[config.mk]
export PLATFORM = asap7
export DESIGN_NAME = pc_sequencer
export DESIGN_NICKNAME = d
export VERILOG_FILES = /design/src/rtl/pc_sequencer_pkg.sv /design/src/rtl/pc_sequencer_call_stack.sv /design/src/rtl/pc_sequencer.sv
export SDC_FILE = /design/constraint.sdc
export NUM_CORES = 1
export LEC_CHECK = 0
export ABC_AREA = 1
export BUFFER_PORTS_ARGS = -buffer_cell BUFx3_ASAP7_75t_R
export CORE_AREA = 0.8 0.8 14.7 14.9
export CORNER = TC
export CTS_BUF_LIST = BUFx16f_ASAP7_75t_R
export CTS_CLUSTER_SIZE = 16
export DETAILED_ROUTE_END_ITERATION = 8
export DIE_AREA = 0 0 15.5 15.7
export HOLD_SLACK_MARGIN = 3.0
export PLACE_DENSITY = 0.73
export SETUP_SLACK_MARGIN = 50.0
export SLEW_MARGIN = 20
export SYNTH_ARGS = -nofsm -noshare
export SYNTH_HDL_FRONTEND = slang
export SYNTH_SLANG_ARGS = --single-unit
[constraint.sdc]
# times in ps, capacitances in fF
create_clock -name clk -period 435 [get_ports clk]
set_input_delay 87 -clock clk [delete_from_list [all_inputs] [get_ports clk]]
set_output_delay 87 -clock clk [all_outputs]
set_load 10 [all_outputs]
[src/rtl/pc_sequencer_pkg.sv]
// rtl/pc_sequencer_pkg.sv - shared branch codes, defaults and decode helper for pc_sequencer
package pc_sequencer_pkg;

  localparam int DEF_PC_W = 13;
  localparam int DEF_STACK_DEPTH = 8;
  localparam logic [12:0] DEF_INT_VECTOR = 13'h004;

  localparam logic [1:0] PH_Q4 = 2'd3;

  typedef enum logic [2:0] {
    BR_NONE = 3'd0,
    BR_GOTO = 3'd1,
    BR_CALL = 3'd2,
    BR_RET  = 3'd3,
    BR_SKIP = 3'd4
  } br_type_e;

  // Codes 5..7 are reserved by the decoder and behave as a plain fall-through.
  function automatic br_type_e decode_br(input logic [2:0] raw);
    case (raw)
      3'd1:    return BR_GOTO;
      3'd2:    return BR_CALL;
      3'd3:    return BR_RET;
      3'd4:    return BR_SKIP;
      default: return BR_NONE;
    endcase
  endfunction

endpackage

[src/rtl/pc_sequencer_call_stack.sv]
// rtl/pc_sequencer_call_stack.sv - circular hardware call stack with combinational pop data
module pc_sequencer_call_stack
  import pc_sequencer_pkg::*;
#(
  parameter int WIDTH = DEF_PC_W,
  parameter int DEPTH = DEF_STACK_DEPTH,
  localparam int PTR_W = $clog2(DEPTH)
) (
  input  logic             clk,
  input  logic             rst,
  input  logic             push,
  input  logic             pop,
  input  logic [WIDTH-1:0] push_data,
  output logic [WIDTH-1:0] pop_data,
  output logic [PTR_W-1:0] ptr
);

  logic [WIDTH-1:0] mem_q [DEPTH];
  logic [WIDTH-1:0] mem_d [DEPTH];
  logic [PTR_W-1:0] ptr_q, ptr_d;

  // Pointer wraps silently in both directions; overflow overwrites the oldest entry.
  always_comb begin
    mem_d = mem_q;
    ptr_d = ptr_q;
    if (push) begin
      mem_d[ptr_q] = push_data;
      ptr_d = ptr_q + 1'b1;
    end else if (pop) begin
      ptr_d = ptr_q - 1'b1;
    end
  end

  always_ff @(posedge clk or posedge rst) begin
    if (rst) ptr_q <= '0;
    else     ptr_q <= ptr_d;
  end

  // Contents are deliberately left unreset.
  always_ff @(posedge clk) begin
    mem_q <= mem_d;
  end

  assign pop_data = mem_q[ptr_q - 1'b1];
  assign ptr      = ptr_q;

endmodule

[src/rtl/pc_sequencer.sv]
// rtl/pc_sequencer.sv - Q1..Q4 phase generator and next-PC decision for program_counter
module pc_sequencer
  import pc_sequencer_pkg::*;
#(
  parameter int              PC_W        = DEF_PC_W,
  parameter int              STACK_DEPTH = DEF_STACK_DEPTH,
  parameter logic [PC_W-1:0] INT_VECTOR  = DEF_INT_VECTOR
) (
  input  logic                           clk,
  input  logic                           rst,
  input  logic                           en,
  input  logic [2:0]                     br_type,
  input  logic [10:0]                    br_target,
  input  logic [4:0]                     pclath_in,
  input  logic [PC_W-1:0]                pc_in,
  input  logic                           int_req,
  output logic [1:0]                     q_phase,
  output logic                           incr_pc_en,
  output logic                           pc_load_en,
  output logic [PC_W-1:0]                pc_load_val,
  output logic                           flush,
  output logic                           int_ack,
  output logic [$clog2(STACK_DEPTH)-1:0] stk_ptr
);

  logic [1:0]      phase_q, phase_d;
  logic            flush_q, flush_d;
  logic            incr_q, incr_d;
  logic            load_q, load_d;
  logic            ack_q, ack_d;
  logic [PC_W-1:0] load_val_q, load_val_d;

  logic            stk_push, stk_pop;
  logic [PC_W-1:0] stk_pop_data;
  logic [PC_W-1:0] goto_addr;
  br_type_e        br;
  logic            unused_pclath;

  assign goto_addr     = PC_W'({pclath_in[4:3], br_target});
  assign br            = decode_br(br_type);
  assign unused_pclath = ^pclath_in[2:0];

  pc_sequencer_call_stack #(
    .WIDTH (PC_W),
    .DEPTH (STACK_DEPTH)
  ) u_call_stack (
    .clk       (clk),
    .rst       (rst),
    .push      (stk_push),
    .pop       (stk_pop),
    .push_data (pc_in),
    .pop_data  (stk_pop_data),
    .ptr       (stk_ptr)
  );

  always_ff @(posedge clk or posedge rst) begin
    if (rst) begin
      phase_q    <= '0;
      flush_q    <= 1'b1;
      incr_q     <= 1'b0;
      load_q     <= 1'b0;
      ack_q      <= 1'b0;
      load_val_q <= '0;
    end else begin
      phase_q    <= phase_d;
      flush_q    <= flush_d;
      incr_q     <= incr_d;
      load_q     <= load_d;
      ack_q      <= ack_d;
      load_val_q <= load_val_d;
    end
  end

  // Everything holds while en=0, so a frozen Q1 pulse is re-presented once en returns.
  always_comb begin
    phase_d    = phase_q;
    flush_d    = flush_q;
    incr_d     = incr_q;
    load_d     = load_q;
    ack_d      = ack_q;
    load_val_d = load_val_q;
    stk_push   = 1'b0;
    stk_pop    = 1'b0;
    if (en) begin
      phase_d = phase_q + 2'd1;
      incr_d  = 1'b0;
      load_d  = 1'b0;
      ack_d   = 1'b0;
      if (phase_q == PH_Q4) begin
        if (flush_q) begin
          incr_d  = 1'b1;
          flush_d = 1'b0;
        end else begin
          case (br)
            BR_NONE: begin
              if (int_req) begin
                stk_push   = 1'b1;
                load_d     = 1'b1;
                load_val_d = INT_VECTOR;
                ack_d      = 1'b1;
                flush_d    = 1'b1;
              end else begin
                incr_d  = 1'b1;
                flush_d = 1'b0;
              end
            end
            BR_GOTO: begin
              load_d     = 1'b1;
              load_val_d = goto_addr;
              flush_d    = 1'b1;
            end
            BR_CALL: begin
              stk_push   = 1'b1;
              load_d     = 1'b1;
              load_val_d = goto_addr;
              flush_d    = 1'b1;
            end
            BR_RET: begin
              stk_pop    = 1'b1;
              load_d     = 1'b1;
              load_val_d = stk_pop_data;
              flush_d    = 1'b1;
            end
            BR_SKIP: begin
              incr_d  = 1'b1;
              flush_d = 1'b1;
            end
            default: begin
              incr_d  = 1'b1;
              flush_d = 1'b0;
            end
          endcase
        end
      end
    end
  end

  assign q_phase     = phase_q;
  assign flush       = flush_q;
  assign pc_load_val = load_val_q;
  assign incr_pc_en  = incr_q & en;
  assign pc_load_en  = load_q & en;
  assign int_ack     = ack_q & en;

endmodule

==> impl_metrics.toml, run 1 <==
[status]
outcome = "completed"

[clock_tree]
numClockSinks = 126
cts.path.max_buffers = 2
root_buffer = "BUFx16f"
clkLatencyLatePin_ps = 60
cts_buffers = 17
cts_setup_buffers = 0
cts_tree = "built"
cts-htree-levels = 4
clk_pin_slew_ps = 11

[setup_path]
arrival_ps = 277
critPathRequiredTime_ps = 348
ff2ff_path_depth = 7
crit_type = "reg -> out"
cp-start-kind = "flop"
critical_path_peak_fanout = 14
end_kind = "output port"

[die]
core_um2 = 195
die_y_um = 15.7
fp.dieW_um = 15.5
dieArea_um2 = 243
start_util = 0.536
ioPinCount = 58
num_rows = 52

[sta]
finalCritPeriodShare = 0.837
rsz0062_at_grt = "false"
setup_violations = 0
finalHoldViolCount = 0
min_period_ps = 364
setup_tns_ps = 0
fmax_mhz = 2750
finClkSkew_ps = 6.47
drv_slew = 0
layout_setup_ws_ps = 71.0
max_slew_margin = 0.377
worst_pin_slew_ps = 199

[flow_run]
drv_cap = 0

[logic_synthesis]
yosys.area.top_type = "DFFHQNx1"
synth_top_area_share = 0.291
synthSimpleGateAreaFrac = 0.209
synth-xor-area-share = 0.00922
synth_area_um2 = 104
yosys-top-cells-area = "DFFHQNx1 29%, OAI21x1 14%, DFFASRHQNx1 8.0%"
synth_area_per_cell_um2 = 0.131
ys_seq_area_frac = 0.370
postSynthCellCount = 799
synth.top_cells.by_count = "121 x OAI21x1, 106 x INVx1, 104 x DFFHQNx1"
synthDistinctLibCells = 27
synth_top_flop_cell = "DFFHQNx1"
ys.warnings.count = 1
synth.most_common_cell = "OAI21x1"
synth-adder-area-share = 0
synth_compound_area_frac = 0.315
synth_comb_area_leader = "compound AO/OA/AOI/OAI gates"
yosys_register_bits = 126
async_reset_ff_frac = 0.175

[pwr]
powerDensity_mw_per_mm2 = 17400
ir_worst_vdd_v = 0.00522
cellLeakagePower_nw = 95.9

[finish]
antennaDiodeCount = 0
syn_to_final_growth_pct = 12.4
fillerInstances = 949
drive_gt1_frac = 0.185
finalNetCount = 891
fin_util = 0.602

[drt]
antenna_left = 0
viasPerCell = 7.30
vias = 7097
wire_per_inst_um = 2.24
routed_wl_um = 2170
drt-initial-drc-count = 89
drc_errors = 0
dr.pass1.iters = 3

[global_route]
grt_usage = 0.112
grt_pass1_wl_um = 3410
grt_remaining_overflow = 0
grt_pass1_vias = 6474
grt_max_degree = 40

[placed_design]
portBuffers = 54
place_congestion = 0.573
post-place-ws_ps = 56.9
hpwl_um = 1580

[min_path]
hold_path.class = "in -> reg"
min_path_cells = 2
[report_power, final]
part	total, mW	internal, mW	leakage [nW]	switching, mW
clock network	0.470	0.306	10.5	0.165
registers	0.596	0.532	26.7	0.0643
logic	0.975	0.331	58.7	0.644
[sequential cells by signal (all words and copies together) (netlist names)]
signal / count
incr_q: 1
ack_q: 1
q_phase: 2
u_call_stack.ptr: 3
pc_load_val: 13
load_q: 1
u_call_stack.mem_q: 104
flush: 1
[per-stage QoR]
stage               cell area, um^2  power, mW  std cells  hold WS (ps)
floorplan                       105       1.43        820          57.5
global placement                110       1.56        940          59.2
detailed placement              110       1.58        940          60.1
CTS                             117       2.04        972          46.4
global route                    117       2.10        972          45.7
finish                          117       2.04        972          47.0
[critical path, cell delays in order (launching register included)]
cell,delay (ps)
DFFASRHQNx1,73
BUFx3,47
INVx2,49
BUFx3,44
[placed cells by master, fill, tap and decap left out, drive strengths merged]
master     Yosys  final
AND3           1      1
NOR3           3      3
TIEHI          1     22
DFFASRHQN     22     22
NAND2         90     90
OAI21        121    121
OA21          12     12
AO21          69     69
OAI22         15     15
BUF           66    101
OA22           5      5
AOI21         61     61
AOI22         10     10
NOR2          37     37
AND2          16     16
NAND3         52     52
XOR2           5      5
XNOR2          1      1
DFFHQN       104    104
INV          108    121
[cell families (layout without fill, tap and decap cells)]
group                  Yosys count  count (layout)
AO/OA/AOI/OAI                  293             293
XOR/XNOR                         6               6
buffers and inverters          174             222
flip-flops                     126             126
other                            1              22
AND/OR/NAND/NOR                199             199
[per-layer routing]
| metal | GRT usage | part of all wire | wire, um |
|---|---|---|---|
| M6 | 0 | 0 | 0 |
| M4 | 0.0272 | 0.10 | 228 |
| M3 | 0.223 | 0.49 | 1060 |
| M2 | 0.266 | 0.39 | 837 |
| M5 | 0.0265 | 0.022 | 47 |
| M7 | 0 | 0 | 0 |
[path summary, 6_finish.rpt]
kind / to / slack (ps) / startpoint
min reg2reg: load_q / 60 / load_q
min in group asynchronous: pc_load_val[1] / 74 / rst
max: stk_ptr[0] / 71 / u_call_stack.ptr[0]
max in group asynchronous: flush / 275 / rst
max reg2reg: pc_load_val[3] / 84 / u_call_stack.ptr[1]
min: load_q / 47 / en
[layout make-up]
class,count,area [um^2],share of cell area
multi-input cells,498,55.6,0.474
flip-flops and latches,126,38.7,0.330
repair buffers,82,7.35,0.0626
clock buffers,19,6.09,0.0519
inverters,108,4.78,0.0408
well taps,104,3.03,0.0258
tie cells,22,0.962,0.00820
clock inverters,13,0.846,0.00721
[what timing repair did]
action / CTS / global route
hold buffers: 0 / 0
endpoints found under the setup margin: 1 / 9
resized for setup: 1 / 1
gates cloned: 0 / 0
Note: power is estimated with default switching activity, not from simulation.
==> run 2: changes to the inputs <==
- clock period: 435 -> 340 ps (I/O delays scaled with it)
==> run 2 against run 1 <==
Worst setup slack worse by 20 ps. Clock-buffer cell count is 1 lower. Sequential share of layout area is 1.6 points lower. Sequential power is 28% higher. Utilization is 3.1 points higher. Register-to-register slack worse by 32 ps. Flip-flop and latch count stayed put. Wire length is 0.78% lower. Highest routed layer unchanged.
==> impl_metrics.toml, run 2 (synthesis gave the netlist of run 1 again) <==
[status]
outcome = "completed"

[setup_path]
crit_chain = "INVx3 -> BUFx3"
arrival_ps = 221
cpMaxStageDelayCell = "DFFASRHQNx1"
critPathRequiredTime_ps = 272
critical_path_peak_fanout = 6
end_kind = "output port"
critical_path.max_stage_delay_ps = 88
cp-start-kind = "flop"
reg2reg_slack_ps = 51
crit_type = "reg -> out"

[clock_tree]
cts_tree = "built"
root_buffer = "BUFx16f"
numClockSinks = 126
cts-htree-levels = 4
cts.path.max_buffers = 2
cts_buffers = 17
clk_pin_slew_ps = 11
hold_buffers = 0
clkLatencyLatePin_ps = 61

[drt]
routed_wl_um = 2160
vias = 7135
dr.pass1.iters = 4
drc_errors = 0
viasPerCell = 7.13
wire_per_inst_um = 2.15
antenna_left = 0
drt-initial-drc-count = 147

[global_route]
grt_max_degree = 40
grt_pass1_vias = 6657
grt_usage = 0.109
grt_remaining_overflow = 0
grt_pass1_wl_um = 3340

[finish]
largest_register_ffs = 104
drive_gt1_frac = 0.235
syn_to_final_growth_pct = 18.1
antennaDiodeCount = 0
top_register = "u_call_stack.mem_q"
finalNonFillerCells = 1001
final_area_um2 = 123
layout_commonest_cell = "OAI21x1"
layout_common_cells = "121 x OAI21x1, 106 x INVx1, 104 x DFFHQNx1"
finalNetCount = 921
fin_util = 0.633

[die]
dieArea_um2 = 243
start_util = 0.536
num_rows = 52
die_y_um = 15.7
core_um2 = 195
fp.dieW_um = 15.5
ioPinCount = 58

[placed_design]
portBuffers = 54
post-place-cells = 953
placed_cell_area_um2 = 112
hpwl_um = 1590
place_congestion = 0.552

[sta]
finalCritPeriodShare = 0.851
drv_slew = 0
setup_violations = 0
setup_tns_ps = 0
fmax_mhz = 3460
finClkSkew_ps = 8.29
rsz0062_at_grt = "true"
finalHoldViolCount = 0
worst_pin_slew_ps = 127
max_slew_margin = 0.603
min_period_ps = 289

[pwr]
powerDensity_mw_per_mm2 = 21800
cellLeakagePower_nw = 106
power_mw = 2.68
ir_worst_vdd_v = 0.00642

[flow_run]
drv_cap = 0

[min_path]
hold_path.class = "in -> reg"
run 2: worst paths after layout:
check,start,to,cells past startpoint
worst max-delay path,u_call_stack.ptr[2],stk_ptr[2],2
worst min-delay path,en,load_q,2
worst max register to register,u_call_stack.ptr[1],u_call_stack.mem_q[92],7
worst min register to register,ack_q,ack_q,1
max in group asynchronous,rst,pc_load_val[11],3
min in group asynchronous,rst,q_phase[1],2
run 2: layer usage:
metal,GRT usage,vias up,wire (um)
M7,0,-,0
M6,0,0,0
M5,0.0230,0,45
M4,0.0259,43,156
M3,0.244,330,1180
M2,0.232,4008,776
M1,-,2754,-
run 2: power breakdown:
group | total, mW | internal, mW | switching (mW)
clock | 0.571 | 0.369 | 0.201
combinational | 1.35 | 0.500 | 0.850
sequential | 0.763 | 0.681 | 0.0816
total | 2.68 | 1.55 | 1.13
run 2: worst max-delay path, delay by kind of cell, from the launching register on:
family | cells | cell delay, ps
buf+inv | 2 | 68
flops | 1 | 88
run 2: per-stage QoR:
| stage | hold WS [ps] | setup WS (ps) |
|---|---|---|
| CTS | 28.5 | 44.8 |
| global placement | 59.2 | 5.30 |
| global route | 29.3 | 43.1 |
| detailed placement | 59.7 | -0.124 |
| finish | 29.5 | 50.7 |
| floorplan | 57.5 | 15.3 |
run 2: repair_timing:
item / 4_1_cts / 5_1_grt
endpoints found under the setup margin: 106 / 80
setup buffers: 12 / 2
cloned: 0 / 3
pin swaps: 1 / 1
gates resized for setup: 20 / 33
run 2: final cells by class:
| type | instances | area [um^2] |
|---|---|---|
| fillers | 914 | 71.6 |
| multi-input cells | 498 | 57.7 |
| flip-flops and latches | 126 | 38.7 |
| repair buffers | 112 | 11.5 |
| clock buffers | 18 | 5.77 |
| inverters | 108 | 4.90 |
| well taps | 104 | 3.03 |
| tie cells | 22 | 0.962 |
| clock inverters | 13 | 0.758 |
==> run 3: changes to the inputs <==
- ABC_AREA: 1 -> unset
- CORE_AREA: 0.8 0.8 14.7 14.9 -> 0.8 0.8 14.6 14.8
- DIE_AREA: 0 0 15.5 15.7 -> 0 0 15.4 15.6
- PLACE_DENSITY: 0.73 -> 0.68
==> run 3 against run 2 <==
Clock-buffer cell count shrank 1. Flip-flop and latch count unchanged. Synthesized cell count shrank 7.8%. Largest power group unchanged. Critical endpoint is now stk_ptr[1]. Area after synthesis down 11%. Cell area decreased by 11%.
==> impl_metrics.toml, run 3 <==
[global_route]
grt_remaining_overflow = 0
grt_pass1_vias = 6406
grt_usage = 0.108
grt_pass1_wl_um = 3290
grt_max_degree = 29

[drt]
wire_per_inst_um = 2.24
routed_wl_um = 2110
drc_errors = 0
wl_m3_um = 1030
dr.pass1.iters = 4
drt-initial-drc-count = 156
wl_m4_um = 242
antenna_left = 0
m2_length_um = 806
viasPerCell = 7.36
vias = 6950

[setup_path]
path_buf_inv = 4
arrival_ps = 225
cp_common_cell = "BUFx3"
critPathRequiredTime_ps = 272
critical_path.max_stage_delay_ps = 61
crit_family = "buffers and inverters"
cp-start-kind = "flop"
crit_type = "reg -> out"
cpMaxStageDelayCell = "DFFASRHQNx1"
critical_path_peak_fanout = 13
end_kind = "output port"
crit_chain = "BUFx3 -> INVx3 -> BUFx3 -> BUFx4f"

[die]
core_um2 = 190
ioPinCount = 58
dieArea_um2 = 240
die_y_um = 15.6
num_rows = 51
fp.dieW_um = 15.4
start_util = 0.492

[clock_tree]
numClockSinks = 126
cts.path.max_buffers = 2
hold_buffers = 0
cts-htree-levels = 4
clk_pin_slew_ps = 11
clkLatencyLatePin_ps = 59
cts_buffers = 17
cts_tree = "built"
root_buffer = "BUFx16f"

[placed_design]
hpwl_um = 1420
post-place-cells = 885
portBuffers = 54
place_congestion = 0.565

[sta]
setup_violations = 0
setup_tns_ps = 0
drv_slew = 0
max_slew_margin = 0.730
rsz0062_at_grt = "true"
finalHoldViolCount = 0
finalCritPeriodShare = 0.863
min_period_ps = 293
fmax_mhz = 3410
worst_pin_slew_ps = 86.5
hold-worst-slack_ps = 30.3
finClkSkew_ps = 5.56

[finish]
finalNonFillerCells = 944
antennaDiodeCount = 0
drive_gt1_frac = 0.361
largest_register_ffs = 104
fin_util = 0.577
syn_to_final_growth_pct = 17.4
finalNetCount = 865
layout_commonest_cell = "INVx1"
layout_common_cells = "138 x INVx1, 104 x DFFHQNx1, 92 x AO21x1"
top_register = "u_call_stack.mem_q"
fillerInstances = 981

[logic_synthesis]
synth-xor-area-share = 0.0124
synth_area_per_cell_um2 = 0.126
synth_compound_area_frac = 0.288
synth-adder-area-share = 0.00141
synth_comb_area_leader = "compound AO/OA/AOI/OAI gates"
synthDistinctLibCells = 45
yosys.area.top_type = "DFFHQNx1"
yosys_register_bits = 126
synth.top_cells.by_count = "129 x INVx1, 104 x DFFHQNx1, 92 x AO21x1"
synthSimpleGateAreaFrac = 0.163
synth_top_area_share = 0.325
synth.most_common_cell = "INVx1"
synth_top_flop_cell = "DFFHQNx1"
yosys-top-cells-area = "DFFHQNx1 33%, DFFASRHQNx1 8.9%, OA21x2 8.7%"
synth_area_um2 = 93.2
postSynthCellCount = 737
async_reset_ff_frac = 0.175
ys_seq_area_frac = 0.415
ys.warnings.count = 1

[flow_run]
drv_cap = 0

[pwr]
cellLeakagePower_nw = 101
pwr-share-comb = 0.459
power.internal_mw = 1.62
seqPwrFrac = 0.324
ir_worst_vdd_v = 0.00691
clkPwrFrac = 0.218
p_sw_mw = 0.903
p_sw_frac = 0.358
powerDensity_mw_per_mm2 = 23000

[status]
outcome = "completed"

[min_path]
hold_path.class = "in -> reg"
==> run 3: changes by cell type in the layout (fill, tap and decap cells not counted), sizes merged, moves of 28 or more <==
cell,delta
OAI21,-115
NAND2,-69
OA21,+67
AOI21,-56
NAND3,-52
AND3,+43
OR3,+35
AO21,+33
INV,+29
NOR2,-28
==> run 3: path summary, 6_finish.rpt <==
kind,from,endpoint,slack (ps),cells after the start
min in group asynchronous,rst,q_phase[0],38,3
hold reg to reg,pc_load_val[2],pc_load_val[2],57,1
max in group asynchronous,rst,flush,258,3
setup / recovery,u_call_stack.ptr[1],stk_ptr[1],47,4
hold / removal,en,load_q,30,2
setup reg to reg,u_call_stack.ptr[1],pc_load_val[2],51,9
==> run 3: timing repair <==
item / 4_1_cts / 5_1_grt
cloned: 0 / 2
setup endpoints to repair: 108 / 110
pin swaps: 1 / 3
setup buffers: 16 / 9
hold endpoints to repair: 0 / 0
resized for setup: 9 / 19
==> run 3: final cells by class <==
class	instances	area (um^2)	share of cell area
multi-input combinational	419	43.8	0.400
sequential	126	38.7	0.353
timing repair buffer	108	10.7	0.0980
inverter	135	6.08	0.0555
clock buffer	17	5.45	0.0498
tap	102	2.97	0.0272
tie	22	0.962	0.00879
clock inverter	15	0.802	0.00733
==> run 3: cells by family after synthesis <==
logic type	Yosys count
AO/OA/AOI/OAI	247
AND/OR/NAND/NOR	163
flip-flops	126
other	1
adder cells (fa/ha/maj)	1
buffers and inverters	192
XOR/XNOR	7
==> run 3: worst reg2reg max path, stage delays in order, from the launching register on <==
cell and delay (ps):
DFFASRHQNx1 60, BUFx3 26, INVx3 10, BUFx3 24
BUFx3 26, BUFx3 24, AO21x1 25, OA222x2 33
AO21x1 24, AOI22x1 14
==> run 3: power groups by stage <==
| stage | logic, mW | clock network (mW) | registers [mW] |
|---|---|---|---|
| after floorplan | 0.919 | 0 | 0.814 |
| after global placement | 1.06 | 0 | 0.830 |
| after detailed placement | 1.07 | 0 | 0.834 |
| after CTS | 1.12 | 0.550 | 0.816 |
| after global routing | 1.20 | 0.565 | 0.825 |
| final | 1.16 | 0.548 | 0.816 |
==> run 3: stage by stage <==
| step | power [mW] | worst slack (ps) | area, um^2 |
|---|---|---|---|
| floorplan | 1.73 | 40.9 | 94.6 |
| global placement | 1.89 | 12.8 | 99.5 |
| detailed placement | 1.90 | 10.8 | 99.5 |
| CTS | 2.48 | 43.7 | 107 |
| global route | 2.59 | 38.9 | 109 |
| finish | 2.52 | 46.7 | 109 |
==> run 3: per-layer routing <==
layer	vias to the layer above	track usage	share of wire
M7	-	0	0
M6	0	0	0
M5	0	0.0270	0.017
M4	39	0.0331	0.11
M3	436	0.217	0.49
M2	3801	0.247	0.38
M1	2674	-	-
